--- src/rtl/uart_receiver.sv ---
// 8N1 UART receiver: mid-bit sampling, frame-error detection and
// a BREAK state that waits for the line to return high.
module uart_receiver #(
   parameter int CLKS_PER_BIT = 104
) (
   input  logic       clk,
   input  logic       resetn,
   input  logic       rx,
   output logic       uart_rx_valid,
   output logic [7:0] receive_data,
   output logic       frame_error,
   output logic       rx_busy
);

   localparam int CW = $clog2(CLKS_PER_BIT);
   localparam logic [CW-1:0] HALF = CW'((CLKS_PER_BIT - 1) / 2);
   localparam logic [CW-1:0] FULL = CW'(CLKS_PER_BIT - 1);

   typedef enum logic [2:0] {
      IDLE  = 3'd0,
      START = 3'd1,
      DATA  = 3'd2,
      STOP  = 3'd3,
      BREAK = 3'd4
   } state_t;

   state_t        state, state_n;
   logic [CW-1:0] cnt, cnt_n;
   logic [2:0]    idx, idx_n;
   logic [7:0]    sh, sh_n;
   logic [7:0]    data_n;
   logic          valid_n, fe_n;
   logic          rx_q1, rx_s;

   always_ff @(posedge clk or negedge resetn) begin
      if (!resetn) begin
         rx_q1 <= 1'b1;
         rx_s  <= 1'b1;
      end else begin
         rx_q1 <= rx;
         rx_s  <= rx_q1;
      end
   end

   always_ff @(posedge clk or negedge resetn) begin
      if (!resetn) begin
         state         <= IDLE;
         cnt           <= '0;
         idx           <= '0;
         sh            <= '0;
         receive_data  <= '0;
         uart_rx_valid <= 1'b0;
         frame_error   <= 1'b0;
      end else begin
         state         <= state_n;
         cnt           <= cnt_n;
         idx           <= idx_n;
         sh            <= sh_n;
         receive_data  <= data_n;
         uart_rx_valid <= valid_n;
         frame_error   <= fe_n;
      end
   end

   always_comb begin
      state_n = state;
      cnt_n   = cnt + 1'b1;
      idx_n   = idx;
      sh_n    = sh;
      data_n  = receive_data;
      valid_n = 1'b0;
      fe_n    = 1'b0;
      case (state)
         IDLE: begin
            cnt_n = '0;
            if (!rx_s) state_n = START;
         end
         START: begin
            if (cnt == HALF) begin
               cnt_n   = '0;
               idx_n   = '0;
               state_n = rx_s ? IDLE : DATA;
            end
         end
         DATA: begin
            if (cnt == FULL) begin
               cnt_n = '0;
               sh_n  = {rx_s, sh[7:1]};
               if (idx == 3'd7) state_n = STOP;
               else             idx_n   = idx + 3'd1;
            end
         end
         STOP: begin
            // Decide at mid-stop so a following start edge is not missed
            if (cnt == FULL) begin
               cnt_n = '0;
               if (rx_s) begin
                  data_n  = sh;
                  valid_n = 1'b1;
                  state_n = IDLE;
               end else begin
                  fe_n    = 1'b1;
                  state_n = BREAK;
               end
            end
         end
         BREAK: begin
            cnt_n = '0;
            if (rx_s) state_n = IDLE;
         end
         default: begin
            state_n = IDLE;
            cnt_n   = '0;
            idx_n   = '0;
         end
      endcase
   end

   assign rx_busy = (state != IDLE);

endmodule

--- config.mk ---
export PLATFORM = ihp-sg13g2
export DESIGN_NAME = uart_receiver
export DESIGN_NICKNAME = d
export VERILOG_FILES = /design/src/rtl/uart_receiver.sv
export SDC_FILE = /design/constraint.sdc
export NUM_CORES = 1
export LEC_CHECK = 0
export ABC_AREA = 1
export BUFFER_PORTS_ARGS = -buffer_cell sg13g2_buf_2
export CELL_PAD_IN_SITES_DETAIL_PLACEMENT = 1
export CELL_PAD_IN_SITES_GLOBAL_PLACEMENT = 2
export CORE_MARGIN = 20
export CORE_UTILIZATION = 38
export DETAILED_ROUTE_END_ITERATION = 12
export GPL_TIMING_DRIVEN = 1
export PLACE_DENSITY = 0.79
export SLEW_MARGIN = 20
export SYNTH_ARGS = -nofsm -noshare
export SYNTH_HDL_FRONTEND = slang
export SYNTH_SLANG_ARGS = --single-unit
--- constraint.sdc ---
create_clock -name clk -period 1 [get_ports clk]
set_input_delay 0.1 -clock clk [delete_from_list [all_inputs] [get_ports clk]]
set_output_delay 0.1 -clock clk [all_outputs]
set_load 0.03 [all_outputs]
==> impl_results.md, run 1 <==
- Io pins: 14
- Final Max Slew Viols: 0
- Pwr dens: 1043 nW/um^2
- Antenna Cells: 0
- Syn Nets: 179
- CP max stage delay: 0.20 ns
- VDD IR max: 5.764 mV
- Layout Nets: 227
- Layout cell share with drive strength beyond 1: 0.2664
- Residual DRC count: 0
- Synthesized area: 2792 sq um
- Num CTS Buffers: 9
- Root Driver: buf_4
- Critical Path AT: 1.01 ns
- Final setup margin: 0.07779 ns
- Clk_skew: 0.002816 ns
- CTS clock-pin slew for the worst setup and hold paths: 0.04 ns
- Area fraction of the dominant cell type after synthesis: 0.5789
- Clock latency at the later pin of the worst-skew pair: 0.22 ns
- Vias in the first global route: 1292
- Crit Path Class: reg2reg
- Num rows: 21
- Synthesized flop and latch total: 33
- First-pass iteration count of the detailed router: 4
- CP Cell Sequence: inv_2 > nand2_2 > nor2_2 > nand2_2 > inv_4 > nand2_2 > buf_8 > o21ai_1
- Worst R2R Start: cnt[3]
- Status: completed
- Count of final hold-check violations: 0
- Placed Area: 3001 sq um
- DP HPWL: 3603 um
- Core ar.: 6782 sq um
- Antenna viol nets, final: 0
- RSZ-0062 raised after global routing: yes
- CTS tree: built
- Critical Path RT: 1.09 ns
- Rel. slew slack: 0.9103
- Leakage Power: 0.2048 uW
- Crit share post-route: 0.9222
- Largest net degree at the start of global routing: 9
- Fin area: 3326 sq um
- Simple-gate share of the synthesized area: 0.2775
- DP Worst Slack: -0.05440 ns
- Crit start category: flip-flop
- Clk buf depth: 2
- XOR/XNOR Fraction of Synth Area: 0.01040
- Yosys warning count: 1
- GPL Wtd Cong: 0.4737
- Cells on worst reg2reg path: 8
- Global route overflow: 0
- Via count: 1236
- Cells after Synth: 176
- Crit path time final: 0.9222 ns
- Die Y: 125.7 um
- R2R Setup Slk: 0.08 ns
- Commonest non-fill, non-tap cell in the layout: nand2_1
- Global Route Usage Sum: 0.04413
- Worst path most repeated cell: nand2_2
- Post-synthesis sequential area ratio: 0.5789
- Mean Syn Cell Area: 15.87 sq um
- Dominant cells by area after synthesis: dfrbpq_1 58%, nand2_1 11%, o21ai_1 5.5%, nor2_1 4.7%, inv_1 4.1%
- Largest area contributor in the netlist: dfrbpq_1
- Final setup violating endpoints: 0
- Largest family of logic cells by synthesized area: simple AND/OR/NAND/NOR gates
- Final WL: 4796 um
- Synth unique cells: 21
- Initial antenna violation count: 0
- I/O Buffers: 13
- N_taps: 0
- Crit-path max FO: 8
- DRT iter0 DRCs: 48
- Commonest non-fill, non-tap cells in the layout: 38 x nand2_1, 27 x inv_1, 27 x dfrbpq_1
- Worst setup path endpoint: receive_data[2]
- Die area: 15810 sq um
- Max-fanout violation count: 0
- Die width: 125.7 um
- Achievable frequency: 1084 MHz
- Critical path's slowest cell: dfrbpq_2
- # fillers: 488
- Starting Density: 0.4117
- Critical Path Start: cnt[3]
- Maxcap violations: 0
- Via density: 5.397
- Area fraction in compound gates after synthesis: 0.06693
- Tightest Pin Transition: 0.2248 ns
- Clock Sinks: 33
- R2R Path End: receive_data[2]
- CP endpoint kind: flip-flop
- First-pass GRT wire length: 7668 um
- H-tree depth: 3
- Multiplexer share of the synthesized area: 0
- Synth-to-layout area growth: 19.10%
- Routed len/inst: 20.94 um
- Hold WC Path Type: in2async
## stage by stage
| stage | instances | total power (uW) | hold WS, ns | utilization | setup TNS (ns) |
|---|---|---|---|---|---|
| finish | 229 | 3468 | 0.09484 | 0.4904 | 0 |
| global route | 229 | 3649 | 0.07465 | 0.4904 | -0.02166 |
| CTS | 220 | 3419 | 0.07906 | 0.4724 | 0 |
| detailed placement | 203 | 2722 | 0.1848 | 0.4425 | -0.1980 |
| global placement | 203 | 2698 | 0.1860 | 0.4425 | -0.08014 |
| floorplan | 176 | 2482 | 0.1508 | - | 0 |
## flip-flops by register name, summed over array words and instances, names as in the netlist, 3 cells and up
name and cells:
cnt 7, idx 3, receive_data 8, sh 8, state 3
## report_power, final
part	total, uW	internal [uW]	switching, uW
logic	734	273	460
registers	2050	1970	78.9
clock network	681	350	330
## Yosys cell counts
cell type and instances:
inv_2 3, inv_4 1, nor4_1 1, nor3_1 9
a21oi_1 2, nand3b_1 1, a21oi_2 1, dfrbpq_1 33
buf_4 1, nor2_2 4, inv_1 21, nor2b_1 1
nand2_2 8, nor2_1 18, nand2_1 42, nand3_1 9
o21ai_1 17, xor2_1 1, buf_8 1, xnor2_1 1
nor2b_2 1
## area by class of cell
type                            count  area [sq um]  share of cell area
Timing Repair Buffer               39         350.2              0.1053
Clock inverter                      7         38.10             0.01146
Clock buffer                        9         130.6             0.03928
Sequential cell                    33          1628              0.4894
Inverter                           25         148.8             0.04474
Multi-Input combinational cell    116          1031              0.3099
## worst min path at each step
stage,endpoint,depth (start not counted)
5_1_grt,receive_data[1],1
2_1_floorplan,rx_q1,1
6_report,receive_data[6],1
3_3_place_gp,rx_s,0
4_1_cts,receive_data[6],1
3_5_place_dp,rx_s,0
## worst max-delay path: cells and delay by family, from the launching register on
family | cells | cell delay, ns
AOI/OAI and AO/OA | 1 | 0.09
DFF | 1 | 0.20
and+or+nand+nor | 4 | 0.34
buffers and inverters | 3 | 0.17
## logic make-up after synthesis
family,count (synthesis)
AOI/OAI and AO/OA,20
and+or+nand+nor,94
xor gates and xnor gates,2
DFF,33
buffers and inverters,27
## metal layers
metal / track usage / routed length [um]
Metal5: 0 / 0
Metal2: 0.1120 / 2768
Metal4: 0 / 21
Metal3: 0.06980 / 2005
## repair_timing
action | in CTS | in global routing
hold buffers | 1 | 0
pin swaps | 0 | 7
setup buffers | 0 | 9
setup endpoints to repair | 8 | 23
endpoints found under the hold margin | 1 | 0
gates resized for setup | 5 | 15
Note: power is estimated with default switching activity, not from simulation.
==> run 2, diff against run 1 <==
--- a/config.mk
+++ b/config.mk
@@ -14,6 +14,7 @@
 export DETAILED_ROUTE_END_ITERATION = 12
 export GPL_TIMING_DRIVEN = 1
 export PLACE_DENSITY = 0.79
+export RECOVER_POWER = 25
 export SLEW_MARGIN = 20
 export SYNTH_ARGS = -nofsm -noshare
 export SYNTH_HDL_FRONTEND = slang
==> run 2 against run 1 <==
Clock skew did not move. Fmax is essentially flat. Register-to-register slack is essentially flat. Count of clock-buffer cells in the layout unchanged. Flip-flop and latch count unchanged. Sequential power hardly changed. Clock power about the same. Worst setup slack about the same.
==> impl_results.md, run 2 (synthesis results as in run 1) <==
- Status: completed
- Layout Nets: 227 (unchanged)
- First-pass iteration count of the detailed router: 4 (unchanged)
- Commonest non-fill, non-tap cell in the layout: nand2_1
- I/O Buffers: 13 (unchanged)
- Num CTS Buffers: 9 (unchanged)
- Worst R2R Start: cnt[3]
- Residual DRC count: 0 (unchanged)
- Critical Path RT: 1.09 ns (about the same)
- Initial antenna violation count: 0 (unchanged)
- Worst path most repeated cell: nand2_2
- Via count: 1235 (-0.081%)
- CP Cell Sequence: inv_2 > nand2_2 > nor2_2 > nand2_2 > inv_4 > nand2_2 > buf_8 > o21ai_1
- GPL Wtd Cong: 0.4737 (unchanged)
- Die Y: 125.7 um (unchanged)
- H-tree depth: 3 (unchanged)
- Max-fanout violation count: 0 (unchanged)
- Crit path time final: 0.9221 ns (-0.0001292 ns)
- Global Route Usage Sum: 0.04413 (unchanged)
- Top Registers: receive_data x8, sh x8, cnt x7
- Global route overflow: 0 (unchanged)
- Clock power frac: 0.196 (about the same)
- Core ar.: 6782 sq um (unchanged)
- Final WL: 4794 um (about the same)
- R2R Setup Slk: 0.08 ns (about the same)
- Pwr dens: 1043 nW/um^2 (about the same)
- Clk buf depth: 2 (unchanged)
- DP HPWL: 3603 um (unchanged)
- Largest net degree at the start of global routing: 9 (unchanged)
- Clock Sinks: 33 (unchanged)
- Delay-heaviest family, CP: simple AND/OR/NAND/NOR gates
- Count of final hold-check violations: 0 (unchanged)
- Commonest non-fill, non-tap cells in the layout: 38 x nand2_1, 27 x inv_1, 27 x dfrbpq_1
- Clock latency at the later pin of the worst-skew pair: 0.22 ns (about the same)
- Num rows: 21 (unchanged)
- Antenna viol nets, final: 0 (unchanged)
- Critical path's slowest cell: dfrbpq_2
- Multi-input logic area: 1031 sq um (unchanged)
- R2R Path End: receive_data[2]
- RSZ-0062 raised after global routing: yes
- Die width: 125.7 um (unchanged)
- Final setup violating endpoints: 0 (unchanged)
- First-pass GRT wire length: 7668 um (unchanged)
- # fillers: 490 (+0.41%)
- Tightest Pin Transition: 0.2310 ns (+0.006187 ns)
- Cells on worst reg2reg path: 8 (unchanged)
- Final Max Slew Viols: 0 (unchanged)
- P_sw: 869.3 uW (about the same)
- Crit start category: flip-flop
- Achievable frequency: 1085 MHz (about the same)
- Clk_skew: 0.002816 ns (unchanged)
- Starting Density: 0.4117 (unchanged)
- Io pins: 14 (unchanged)
- DRT iter0 DRCs: 48 (unchanged)
- Vias in the first global route: 1292 (unchanged)
- Antenna Cells: 0 (unchanged)
- CP max stage delay: 0.20 ns (about the same)
- CP endpoint kind: flip-flop
- N_taps: 0 (unchanged)
- Layout cell share with drive strength beyond 1: 0.2576 (-0.008734)
- Internal power: 2597 uW (about the same)
- CTS clock-pin slew for the worst setup and hold paths: 0.04 ns (about the same)
- Die area: 15810 sq um (unchanged)
- Critical Path AT: 1.01 ns (about the same)
- Routed len/inst: 20.93 um (about the same)
- CTS tree: built
- Maxcap violations: 0 (unchanged)
- Via density: 5.393 (about the same)
- Rel. slew slack: 0.9079 (-0.002467)
- Switching share of power: 0.2508 (about the same)
- Fin util: 0.4898 (-0.0005350)
- Leakage Power: 0.2046 uW (about the same)
- Buffers and inverters on the worst path: 3 (unchanged)
- Crit Path Class: reg2reg
- Crit-path max FO: 8 (unchanged)
- FF/Latch Area: 1628 sq um (unchanged)
- VDD IR max: 5.764 mV (about the same)
- DP Worst Slack: -0.05440 ns (unchanged)
- Final setup margin: 0.07792 ns (+0.0001292 ns)
- Crit share post-route: 0.9221 (about the same)
- Root Driver: buf_4
- Synth-to-layout area growth: 18.97%
- Hold WC Path Type: in2async
- Sequential group share of total power: 0.592 (about the same)
- Part of the power in combinational logic: 0.211 (about the same)
==> run 2: cell count changes in the layout (fill, tap and decap cells not counted) <==
| cell | previous run | this run |
|---|---|---|
| buf_1 | 20 | 22 |
| buf_2 | 15 | 13 |
==> run 2: per-layer routing <==
metal	vias up	GRT usage	wire, um
Metal3	4	0.06980	2003
Metal2	553	0.1120	2769
Metal5	-	0	0
Metal4	0	0	21
Metal1	678	-	-
==> run 2: timing repair <==
item	CTS	global route
setup buffers	0	9
pin swaps	0	7
gates cloned	0	0
hold buffers	1	0
endpoints found under the hold margin	1	0
resized for setup	5	15
setup endpoints to repair	8	23
==> run 2: how the worst max path moves through the flow <==
stage	startpoint	end	slack (ns)	cells past startpoint
global placement	state[2]	receive_data[1]	-0.03	8
floorplan	state[2]	receive_data[6]	0.12	9
CTS	state[2]	receive_data[2]	0.02	8
finish	cnt[3]	receive_data[2]	0.08	8
detailed placement	state[2]	receive_data[0]	-0.05	8
global route	state[2]	receive_data[0]	-0.01	8
==> run 2: power groups by stage <==
stage	Sequential, uW	Clock (uW)	Combinational, uW
3_5_place_dp	2060	0	659
6_report	2050	681	733
3_3_place_gp	2060	0	636
2_1_floorplan	2050	0	434
5_1_grt	2060	764	821
4_1_cts	2040	705	670
==> run 2: layout make-up <==
class / count / area share
sequential: 33 / 0.4899
multi-input combinational: 116 / 0.3102
timing repair buffer: 39 / 0.1043
inverter: 25 / 0.04478
clock buffer: 9 / 0.03932
clock inverter: 7 / 0.01147
==> run 2: stage by stage <==
step / TNS, ns / cell area [sq um] / hold WS [ns] / instances / total power (uW)
2_1_floorplan: 0 / 2792 / 0.1508 / 176 / 2482
3_3_place_gp: -0.08014 / 3001 / 0.1860 / 203 / 2698
3_5_place_dp: -0.1980 / 3001 / 0.1848 / 203 / 2722
4_1_cts: 0 / 3204 / 0.07906 / 220 / 3419
5_1_grt: -0.02166 / 3322 / 0.1389 / 229 / 3648
6_report: 0 / 3322 / 0.1541 / 229 / 3467
==> run 3, diff against run 2 <==
--- a/config.mk
+++ b/config.mk
@@ -10,10 +10,11 @@
 export CELL_PAD_IN_SITES_DETAIL_PLACEMENT = 1
 export CELL_PAD_IN_SITES_GLOBAL_PLACEMENT = 2
 export CORE_MARGIN = 20
-export CORE_UTILIZATION = 38
+export CORE_UTILIZATION = 40
+export CTS_BUF_LIST = sg13g2_buf_8
 export DETAILED_ROUTE_END_ITERATION = 12
 export GPL_TIMING_DRIVEN = 1
-export PLACE_DENSITY = 0.79
+export PLACE_DENSITY = 0.83
 export RECOVER_POWER = 25
 export SLEW_MARGIN = 20
 export SYNTH_ARGS = -nofsm -noshare
==> run 3 against run 2 <==
Worst setup slack lost 0.017 ns. Routed wire length up 0.54%. Critical path depth is the same. Largest cell class unchanged.
==> impl_results.md, run 3 (synthesis results as in run 1) <==
- Worst R2R Start: state[0]
- Die area: 15260 sq um (-3.4%)
- First-pass GRT wire length: 7927 um (+3.4%)
- Hold Worst Slack: 0.04082 ns (-0.1133 ns)
- RSZ-0062 raised after global routing: yes
- Commonest non-fill, non-tap cells in the layout: 40 x nand2_1, 28 x inv_1, 25 x dfrbpq_1
- DRT iter0 DRCs: 63 (+31%)
- Initial antenna violation count: 0 (unchanged)
- GPL Wtd Cong: 0.5026 (+6.1%)
- CTS tree: built
- Vias in the first global route: 1324 (+2.5%)
- Root Driver: buf_8
- Routed len/inst: 21.14 um (+0.98%)
- Residual DRC count: 0 (unchanged)
- Cells on worst reg2reg path: 8 (unchanged)
- Wire length on Metal2: 2705 um (-2.3%)
- Pwr dens: 1124 nW/um^2 (+7.8%)
- Maxcap violations: 0 (unchanged)
- Tightest Pin Transition: 0.2477 ns (+0.01671 ns)
- Global Route Usage Sum: 0.04606 (+0.001929)
- Via count: 1240 (+0.40%)
- Crit-path max FO: 4 (-4)
- Synth-to-layout area growth: 21.77%
- Final WL: 4820 um (+0.54%)
- Power Total: 3823 uW (+10%)
- Max-fanout violation count: 0 (unchanged)
- Crit Path Class: reg2reg
- Commonest non-fill, non-tap cell in the layout: nand2_1
- Layout cell share with drive strength beyond 1: 0.2588 (+0.001130)
- Final Max Slew Viols: 0 (unchanged)
- Global route overflow: 0 (unchanged)
- Die Y: 123.6 um (-1.7%)
- Critical Path Start: state[0]
- Achievable frequency: 1065 MHz (-1.8%)
- Starting Density: 0.4236 (+0.01190)
- Antenna viol nets, final: 0 (unchanged)
- Clk buf depth: 2 (unchanged)
- Post-Place Cells: 201 (-0.99%)
- Final setup violating endpoints: 0 (unchanged)
- Num CTS Buffers: 9 (unchanged)
- Crit start category: flip-flop
- Fin util: 0.5158 (+0.02599)
- I/O Buffers: 13 (unchanged)
- Antenna Cells: 0 (unchanged)
- Die width: 123.6 um (-1.7%)
- DP HPWL: 3524 um (-2.2%)
- Final setup margin: 0.06075 ns (-0.01717 ns)
- Count of final hold-check violations: 0 (unchanged)
- Rel. slew slack: 0.9012 (-0.006666)
- Crit path time final: 0.9393 ns (+0.01717 ns)
- Layout Nets: 226 (-0.44%)
- CTS clock-pin slew for the worst setup and hold paths: 0.03 ns (about the same)
- Hold WC Path Type: in2reg
- Clk_skew: 0.004577 ns (+0.001762 ns)
- R2R Path End: idx[2]
- H-tree depth: 3 (unchanged)
- Top Registers: receive_data x8, sh x8, cnt x7
- Critical Path RT: 1.05 ns (-0.04 ns)
- Leakage Power: 0.1889 uW (-7.7%)
- First-pass iteration count of the detailed router: 4 (unchanged)
- R2R Setup Slk: 0.06 ns (-0.02 ns)
- Status: completed
- DP Worst Slack: -0.01656 ns (+0.03784 ns)
- Core ar.: 6592 sq um (-2.8%)
- Cell Count, Final, Fillers Out: 228 (-0.44%)
- Post-CTS Hold Fix Bufs: 0 (-1)
- Worst setup path endpoint: idx[2]
- Critical Path AT: 0.99 ns (-0.02 ns)
- Clock latency at the later pin of the worst-skew pair: 0.17 ns (-0.05 ns)
- CP endpoint kind: flip-flop
- DR WL Metal3: 2071 um (+3.4%)
- Crit share post-route: 0.9393 (+0.01717)
- N_taps: 0 (unchanged)
- Num rows: 21 (unchanged)
- Metal4 Wirelength: 42 um (+100%)
- Largest net degree at the start of global routing: 9 (unchanged)
- # fillers: 474 (-3.3%)
- Io pins: 14 (unchanged)
- Via density: 5.439 (+0.85%)
- Clock Sinks: 33 (unchanged)
- VDD IR max: 8.225 mV (+43%)
run 3: routing by layer:
metal	GRT usage	vias to the layer above	share of wire
Metal5	0	-	0
Metal4	0	0	0.0087
Metal1	-	676	-
Metal3	0.07103	9	0.43
Metal2	0.1190	555	0.56
run 3: power by group:
group	internal (uW)	switching [uW]
Combinational	253	439
Clock	680	380
Sequential	1980	88.8
run 3: timing repair:
action | CTS | global route
endpoints found under the setup margin | 10 | 26
pin swaps | 0 | 7
setup buffers | 0 | 11
gates resized for setup | 2 | 21
run 3: cell type report:
class / count / area, sq um / area share
multi-input combinational: 116 / 1027 / 0.3020
clock buffer: 9 / 212.3 / 0.06243
timing repair buffer: 38 / 344.7 / 0.1014
sequential: 33 / 1631 / 0.4797
inverter: 25 / 147.0 / 0.04322
clock inverter: 7 / 38.10 / 0.01121
run 3: stage by stage:
step                TNS [ns]  area, sq um
floorplan                  0         2792
global placement           0         2979
detailed placement  -0.01807         2979
CTS                        0         3235
global route        -0.04008         3400
finish                     0         3400
run 3: worst min-delay path by stage:
stage	startpoint	endpoint	slack, ns	cells after the start
after global routing	rx	rx_q1	0.03	2
after floorplan	rx	rx_q1	0.15	1
after global placement	rx_q1	rx_s	0.18	0
after detailed placement	rx_q1	rx_s	0.19	0
after CTS	rx	rx_q1	0.03	2
final	rx	rx_q1	0.04	2
run 3: worst max-delay path, cell delays in order (launching register included):
cell and delay (ns):
dfrbpq_2 0.20, inv_1 0.06, nor3_2 0.10, inv_1 0.09, a21oi_2 0.11, nor2_2 0.08, nand2_1 0.07, nand2_1 0.07
nand2_1 0.04
